**config.mk**
```make
export PLATFORM = ihp-sg13g2
export DESIGN_NAME = mm_sched
export DESIGN_NICKNAME = d
export VERILOG_FILES = /design/src/rtl/mm_sched.sv
export SDC_FILE = /design/constraint.sdc
export NUM_CORES = 1
export LEC_CHECK = 0
export ABC_AREA = 1
export BUFFER_PORTS_ARGS = -buffer_cell sg13g2_buf_2
export CORE_MARGIN = 18
export CORE_UTILIZATION = 35
export DETAILED_ROUTE_END_ITERATION = 7
export PLACE_DENSITY = 0.65
export SYNTH_ARGS = -nofsm -noshare
export SYNTH_HDL_FRONTEND = slang
export SYNTH_SLANG_ARGS = --single-unit
```
**constraint.sdc**
```tcl
create_clock -name clk -period 1.31 [get_ports clk]
set_input_delay 0.0655 -clock clk [delete_from_list [all_inputs] [get_ports clk]]
set_output_delay 0.0655 -clock clk [all_outputs]
set_load 0.005 [all_outputs]
```
**src/rtl/mm_sched.sv**
```systemverilog
// mm_sched: job sequencer for the mm systolic matrix-multiply wrapper.
// It loads activations and bit-serial weights from two synchronous scratch
// memories into mm's FIFOs. It then drives `active` for K*precision cycles
// and waits for mm's `done`, with a timeout.
//
// Ports
//   clk, rst                 clock, synchronous active-high reset
//   start                    job request (sampled only in IDLE)
//   precision_in, exp_in     job configuration
//   busy, done, err          host status (done/err are one-cycle pulses)
//   act_re, act_addr         activation memory read port
//   act_rdata                activation read data (one cycle after act_re)
//   w_re, w_addr             weight memory read port
//   w_rdata                  weight read data (one cycle after w_re)
//   act_din, wr_en_act       activation FIFO write to mm
//   w_din, wr_en_w           weight FIFO write to mm
//   active                   compute enable to mm
//   precision, exp_set       latched job configuration to mm
//   mm_done                  completion from mm
module mm_sched #(
   parameter int unsigned ACT_WIDTH = 16,
   parameter int unsigned N         = 2,
   parameter int unsigned K         = 2,
   parameter int unsigned MAX_P     = 8,
   parameter int unsigned GAP_CYC   = 2,
   parameter int unsigned TIMEOUT   = 256,
   parameter int unsigned AW        = 8
) (
   input  logic                   clk,
   input  logic                   rst,
   input  logic                   start,
   input  logic [3:0]             precision_in,
   input  logic [4:0]             exp_in,
   output logic                   busy,
   output logic                   done,
   output logic                   err,
   output logic                   act_re,
   output logic [AW-1:0]          act_addr,
   input  logic [N*ACT_WIDTH-1:0] act_rdata,
   output logic                   w_re,
   output logic [AW-1:0]          w_addr,
   input  logic [N-1:0]           w_rdata,
   output logic [N*ACT_WIDTH-1:0] act_din,
   output logic                   wr_en_act,
   output logic [N-1:0]           w_din,
   output logic                   wr_en_w,
   output logic                   active,
   output logic [3:0]             precision,
   output logic [4:0]             exp_set,
   input  logic                   mm_done
);

   localparam int unsigned KP_MAX = K * MAX_P;
   // One counter serves LOAD_ACT, LOAD_W, GAP and RUN.
   localparam int unsigned CW     = $clog2(KP_MAX + GAP_CYC + 2);
   localparam int unsigned TW     = $clog2(TIMEOUT + 1);

   typedef enum logic [2:0] {
      IDLE,
      LOAD_ACT,
      LOAD_W,
      GAP,
      RUN,
      WAIT_DONE
   } state_t;

   state_t        state;
   logic [CW-1:0] cnt;
   logic [CW-1:0] kp_last;
   logic [TW-1:0] tcnt;
   logic          legal_c;

   // Precision must lie in 1..MAX_P.
   assign legal_c = (precision_in != 4'd0) && (32'(precision_in) <= MAX_P);

   // The memories register their read data, so write data is the read return
   // qualified by the one-cycle-delayed read enable.
   assign act_din = wr_en_act ? act_rdata : '0;
   assign w_din   = wr_en_w   ? w_rdata   : '0;

   // Sequencer state, counters and registered outputs.
   always_ff @(posedge clk) begin
      if (rst) begin
         state     <= IDLE;
         cnt       <= '0;
         kp_last   <= '0;
         tcnt      <= '0;
         busy      <= 1'b0;
         done      <= 1'b0;
         err       <= 1'b0;
         act_re    <= 1'b0;
         act_addr  <= '0;
         w_re      <= 1'b0;
         w_addr    <= '0;
         wr_en_act <= 1'b0;
         wr_en_w   <= 1'b0;
         active    <= 1'b0;
         precision <= '0;
         exp_set   <= '0;
      end else begin
         done      <= 1'b0;
         err       <= 1'b0;
         wr_en_act <= act_re;
         wr_en_w   <= w_re;

         case (state)
            IDLE: begin
               if (start) begin
                  if (legal_c) begin
                     precision <= precision_in;
                     exp_set   <= exp_in;
                     kp_last   <= CW'(K) * CW'(precision_in) - CW'(1);
                     busy      <= 1'b1;
                     cnt       <= '0;
                     state     <= LOAD_ACT;
                  end else begin
                     err <= 1'b1;
                  end
               end
            end

            LOAD_ACT: begin
               act_re   <= 1'b1;
               act_addr <= AW'(cnt);
               if (cnt == CW'(K - 1)) begin
                  cnt   <= '0;
                  state <= LOAD_W;
               end else begin
                  cnt <= cnt + CW'(1);
               end
            end

            // Weight address k*precision+p is a plain linear count; it wraps
            // modulo 2^AW by truncation.
            LOAD_W: begin
               act_re <= 1'b0;
               w_re   <= 1'b1;
               w_addr <= AW'(cnt);
               if (cnt == kp_last) begin
                  cnt   <= '0;
                  state <= GAP;
               end else begin
                  cnt <= cnt + CW'(1);
               end
            end

            // First cycle drains the last weight write, then GAP_CYC idle cycles.
            GAP: begin
               w_re <= 1'b0;
               if (cnt == CW'(GAP_CYC + 1)) begin
                  active <= 1'b1;
                  cnt    <= '0;
                  state  <= RUN;
               end else begin
                  cnt <= cnt + CW'(1);
               end
            end

            RUN: begin
               if (cnt == kp_last) begin
                  active <= 1'b0;
                  cnt    <= '0;
                  tcnt   <= '0;
                  state  <= WAIT_DONE;
               end else begin
                  cnt <= cnt + CW'(1);
               end
            end

            // mm_done wins over a timeout expiring in the same cycle.
            WAIT_DONE: begin
               if (mm_done) begin
                  done  <= 1'b1;
                  busy  <= 1'b0;
                  state <= IDLE;
               end else if (tcnt == TW'(TIMEOUT - 1)) begin
                  err   <= 1'b1;
                  busy  <= 1'b0;
                  state <= IDLE;
               end else begin
                  tcnt <= tcnt + TW'(1);
               end
            end

            default: state <= IDLE;
         endcase
      end
   end

endmodule

```
==> flow_summary.ini, run 1 <==
[critical_path]
max_stage_delay_ns = 0.20
worstPathMaxFanout = 4
worstPathRequired_ns = 1.43
worst-path-buf-inv = 1
worstSetupPathType = reg -> reg
cp_cell_sequence = nand2_2 -> nor2b_2 -> nand3_1 -> nor3_2 -> nand3_1 -> a21oi_2 -> buf_1 -> nand3_1 -> nand2_1 -> nor2_1
start_kind = flop
cp_top_family = simple AND/OR/NAND/NOR gates
critPathMostFrequentCell = nand3_1
worst_path_max_delay_cell = dfrbpq_2
arrival_ns = 1.41
end_kind = flop

[finish]
syn2layout_area_growth_pct = 42.3
diodes = 0
final_core_util = 0.509
drive_above_1_share = 0.255
multi_input_area_um2 = 2100
fill_cells = 862
fin_nets = 647
seq_area_um2 = 2410

[routing]
drt-pass1-iter-count = 4
via_count = 2870
vias_per_cell = 4.74
drc_errors = 0
drt_iter0_markers = 95
wl_per_cell_um = 19.4
antenna_left = 0
routed_wl_mm = 11.7

[grt]
grt_overflow_total = 0
grt_util_all_layers = 0.0630
grt_pass1_vias = 2789
antenna_found_initial = 0
grt_pass1_wl_mm = 17.3
grt_max_degree = 9

[place]
hpwlAfterDp_mm = 9.41
place.gp.congestion = 0.483
io_buffers = 107

[logic_synthesis]
avgSynthCellArea_um2 = 13.1
ys_types = 24
syn_inst = 380
ys.warnings.count = 1
synthFlopType = dfrbpq_1
ys_seq_area_frac = 0.481
ys_seq_elements = 49
synth_area_um2 = 4990
synth_top_area_frac = 0.481
synth.area.top_cells = dfrbpq_1 (48%), nand2_1 (11%), inv_1 (7.6%)
synth_largest_area_cell = dfrbpq_1

[sta]
fin_crit_ns = 1.29
drv_fanout = 0
finalSetupTns_ns = 0
relSlewSlack = 0.907
setup_violations = 0
hold_ws_ns = 0.0434
rsz0062_at_grt = yes
hold_violations = 0
finalMaxSlewViolations = 0
max_freq_mhz = 777
finalClockSkew_ns = 0.00825
max_slew.worst_pin.slew_ns = 0.233
fin_crit_sh = 0.983

[power_and_ir_drop]
p_comb_frac = 0.312
total_power_mw = 4.63
p_switching_mw = 1.27
switching_share = 0.274
clkPwrFrac = 0.134
powerDensity_nw_per_um2 = 653
ir_drop_uv = 12900
seqPwrFrac = 0.554
leakage_nw = 456
internal_power_mw = 3.36

[die]
taps = 0
core_um2 = 13900
ios = 114
dieArea_um2 = 24100
die_x_um = 155
die_h_um = 155
start_util = 0.358
rows = 31

[clock_network]
cts.sinks = 49
clk_pin_slew_ns = 0.05
cts_tree = built
clk-insertion-delay-late_ns = 0.24
clk_path_buf_depth = 2
h-tree-depth = 3
cts_buffers = 9
root_buffer = buf_4

[worst_hold_path]
hold_path.class = in -> reg

[flow_run]
max_cap_viol_count = 0

[status]
status = finished, final reports clean
-- kinds of logic after synthesis --
group                     count (synthesis)  synth area share
xor gates and xnor gates                  8            0.0233
DFF                                      49             0.481
other                                     2           0.00291
AOI/OAI and AO/OA                        69             0.126
buffers and inverters                    90             0.105
and+or+nand+nor                         162             0.261
-- cells in the mapped netlist (2+ instances only) --
cell / count
nor3_2: 2
buf_1: 19
inv_1: 70
nand3_1: 18
a22oi_1: 2
xor2_1: 3
nand2_2: 5
nor2_1: 40
a21oi_1: 37
xnor2_1: 5
dfrbpq_1: 49
nor2b_2: 2
nor3_1: 10
nand2_1: 75
o21ai_1: 30
nor2b_1: 4
nand2b_1: 2
-- power groups by stage --
stage / logic (mW) / registers, mW / clock network, mW
6_report: 1.45 / 2.57 / 0.620
5_1_grt: 1.62 / 2.59 / 0.708
4_1_cts: 1.34 / 2.57 / 0.644
3_5_place_dp: 1.31 / 2.60 / 0
3_3_place_gp: 1.29 / 2.59 / 0
2_1_floorplan: 0.755 / 2.57 / 0
-- registers in the layout (all words and copies together) (netlist names) --
signal	flops
tcnt	9
act_addr	5
cnt	5
exp_set	5
kp_last	5
w_addr	5
precision	4
state	3
act_re	1
active	1
busy	1
done	1
err	1
w_re	1
wr_en_act	1
wr_en_w	1
-- tightest hold or removal path: stages --
cell and delay (ns):
buf_2 0.07, o21ai_1 0.09, a21oi_1 0.03
-- layer usage --
| layer | vias up | GRT usage | part of all wire | wire length [um] |
|---|---|---|---|---|
| Metal3 | 45 | 0.107 | 0.49 | 5720 |
| Metal5 | - | 0 | 0 | 0 |
| Metal2 | 1226 | 0.149 | 0.49 | 5730 |
| Metal1 | 1599 | - | - | - |
| Metal4 | 0 | 0.000952 | 0.022 | 261 |
-- placed cells by master (no fill, tap or decap), drive strengths merged --
master / count
xor2: 3
nor2: 40
a21oi: 37
and2: 1
dlygate4sd3: 12
nand4: 1
xnor2: 5
dfrbpq: 49
tiehi: 49
nand2b: 2
nand3b: 1
o21ai: 30
nor2b: 6
buf: 172
nand3: 18
nor3: 12
tielo: 6
inv: 78
and3: 1
a22oi: 2
nand2: 80
-- path summary, 6_finish.rpt --
path,startpoint,endpoint,slack (ns),cells past startpoint
setup / recovery,tcnt[0],state[0],0.02,10
setup reg to reg,tcnt[0],state[0],0.02,10
hold reg to reg,precision[3],precision[3],0.29,2
hold / removal,precision_in[3],precision[3],0.04,3
-- cell type report --
cell class | count | area share
flip-flops and latches | 49 | 0.339
repair buffers | 175 | 0.229
clock buffers | 9 | 0.0184
clock inverters | 7 | 0.00537
tie cells | 55 | 0.0563
inverters | 71 | 0.0555
multi-input cells | 239 | 0.296
-- per-stage QoR --
step / instance area (um^2) / setup WS [ns] / cells
after floorplan: 5370 / 0.0505 / 433
after global placement: 6560 / 0.0844 / 565
after detailed placement: 6560 / 0.0235 / 565
after CTS: 6900 / -0.0179 / 591
after global routing: 7100 / -0.0551 / 605
final: 7100 / 0.0227 / 605
-- repair_timing --
item,CTS,global route
hold endpoints to repair,7,2
hold buffers,10,2
pin swaps,0,6
setup buffers,0,12
gates resized for setup,1,24
endpoints found under the setup margin,3,13
Power figures use the tool's default switching activity.
==> run 2: changes to the inputs <==
Settings changed: BUFFER_PORTS_ARGS -buffer_cell sg13g2_buf_2 to unset, DONT_BUFFER_PORTS set to 1, PLACE_DENSITY 0.65 to 0.55, RECOVER_POWER set to 50.
==> flow_summary.ini, run 2 (synthesis gave the netlist of run 1 again) <==
[routing]
routed_wl_mm = 10.5
drt-pass1-iter-count = 4
drc_errors = 0
vias_per_cell = 5.17
via_count = 2527
dr_wl_metal3_mm = 5.51
wl_metal2_mm = 4.74
wl_metal4_um = 282
wl_per_cell_um = 21.6
antenna_left = 0
drt_iter0_markers = 98
top_layer = Metal4

[power_and_ir_drop]
leakage_nw = 508
total_power_mw = 4.32
ir_drop_uv = 9990
powerDensity_nw_per_um2 = 717

[place]
io_buffers = 0
hpwlAfterDp_mm = 8.41
place.gp.congestion = 0.512

[finish]
top_register = tcnt
fill_cells = 908
fin_nets = 531
seq_area_um2 = 2410
final_cell_mix = nand2_1 (75), inv_1 (75), tiehi (49), dfrbpq_1 (44)
drive_above_1_share = 0.0838
syn2layout_area_growth_pct = 20.9
multi_input_area_um2 = 2070
diodes = 0
largest_register_ffs = 9

[clock_network]
cts_buffers = 9
cts.sinks = 49
clk_path_buf_depth = 2
cts_tree = built
root_buffer = buf_4
clk-insertion-delay-late_ns = 0.24
h-tree-depth = 3
clk_pin_slew_ns = 0.06

[critical_path]
reg2reg_from = tcnt[0]
worstSetupPathType = reg -> reg
end_kind = flop
arrival_ns = 1.40
worstPathRequired_ns = 1.43
worstPathMaxFanout = 4
cp-startpoint = tcnt[0]
start_kind = flop

[worst_hold_path]
hp-start = precision_in[1]
hold_path.class = in -> reg

[sta]
finalClockSkew_ns = 0.0104
drv_fanout = 0
max_freq_mhz = 777
max_slew.worst_pin.slew_ns = 0.202
fin_crit_sh = 0.982
finalMaxSlewViolations = 0
finalSetupTns_ns = 0
relSlewSlack = 0.919
hold_violations = 0
rsz0062_at_grt = yes
setup_violations = 0
fin_crit_ns = 1.29

[grt]
grt_max_degree = 16
grt_util_all_layers = 0.0573
grt_overflow_total = 0
antenna_found_initial = 0
grt_pass1_vias = 2400
grt_pass1_wl_mm = 15.5

[die]
die_h_um = 155
start_util = 0.358
rows = 31
die_x_um = 155
ios = 114
dieArea_um2 = 24100
taps = 0
core_um2 = 13900

[status]
status = finished, final reports clean

[flow_run]
max_cap_viol_count = 0
==> run 2: worst paths after layout <==
| check | end | cells past startpoint | slack, ns |
|---|---|---|---|
| max | state[0] | 11 | 0.02 |
| min | kp_last[3] | 3 | 0.04 |
| max reg2reg | state[0] | 11 | 0.02 |
| min reg2reg | kp_last[4] | 2 | 0.30 |
==> run 2: worst max-delay path, stage by stage (launching register included) <==
cell	delay [ns]
dfrbpq_2	0.21
nand2_2	0.07
nor2b_2	0.06
nand3_1	0.11
nor3_2	0.13
nand3_1	0.16
buf_1	0.11
a21oi_2	0.11
inv_2	0.05
nor2b_2	0.07
nor2_1	0.04
nor2_1	0.05
==> run 2: metrics by stage <==
step | instance area [um^2] | setup WS (ns) | instances | util | hold WS [ns]
final | 6030 | 0.0235 | 489 | 0.432 | 0.0374
after global routing | 6030 | -0.0973 | 489 | 0.432 | 0.0171
after CTS | 5940 | 0.0106 | 483 | 0.426 | 0.0282
after detailed placement | 5560 | 0.0409 | 454 | 0.398 | 0.134
after global placement | 5560 | 0.0815 | 454 | 0.398 | 0.132
after floorplan | 5370 | 0.0505 | 433 | - | 0.161
==> run 2: layout make-up <==
cell class                 instances  area share
clock buffer                       9      0.0217
timing repair buffer              59      0.0975
tie                               55      0.0662
inverter                          71      0.0650
sequential                        49       0.400
multi-input combinational        239       0.344
clock inverter                     7     0.00632
==> run 2: report_power, final <==
group          switching [mW]  internal [mW]
Clock                   0.345          0.270
Combinational           0.654          0.439
Sequential              0.174           2.44
Total                    1.17           3.15
==> run 2: metal layers <==
layer / global-route usage / up-vias
Metal1: - / 1373
Metal2: 0.129 / 1102
Metal3: 0.103 / 52
Metal4: 0 / 0
Metal5: 0 / -
==> run 2: repair_timing <==
| item | CTS | global route |
|---|---|---|
| hold endpoints to repair | 26 | 0 |
| resized for setup | 0 | 15 |
| hold buffers | 13 | 0 |
| setup buffers | 0 | 4 |
| setup endpoints to repair | 0 | 17 |
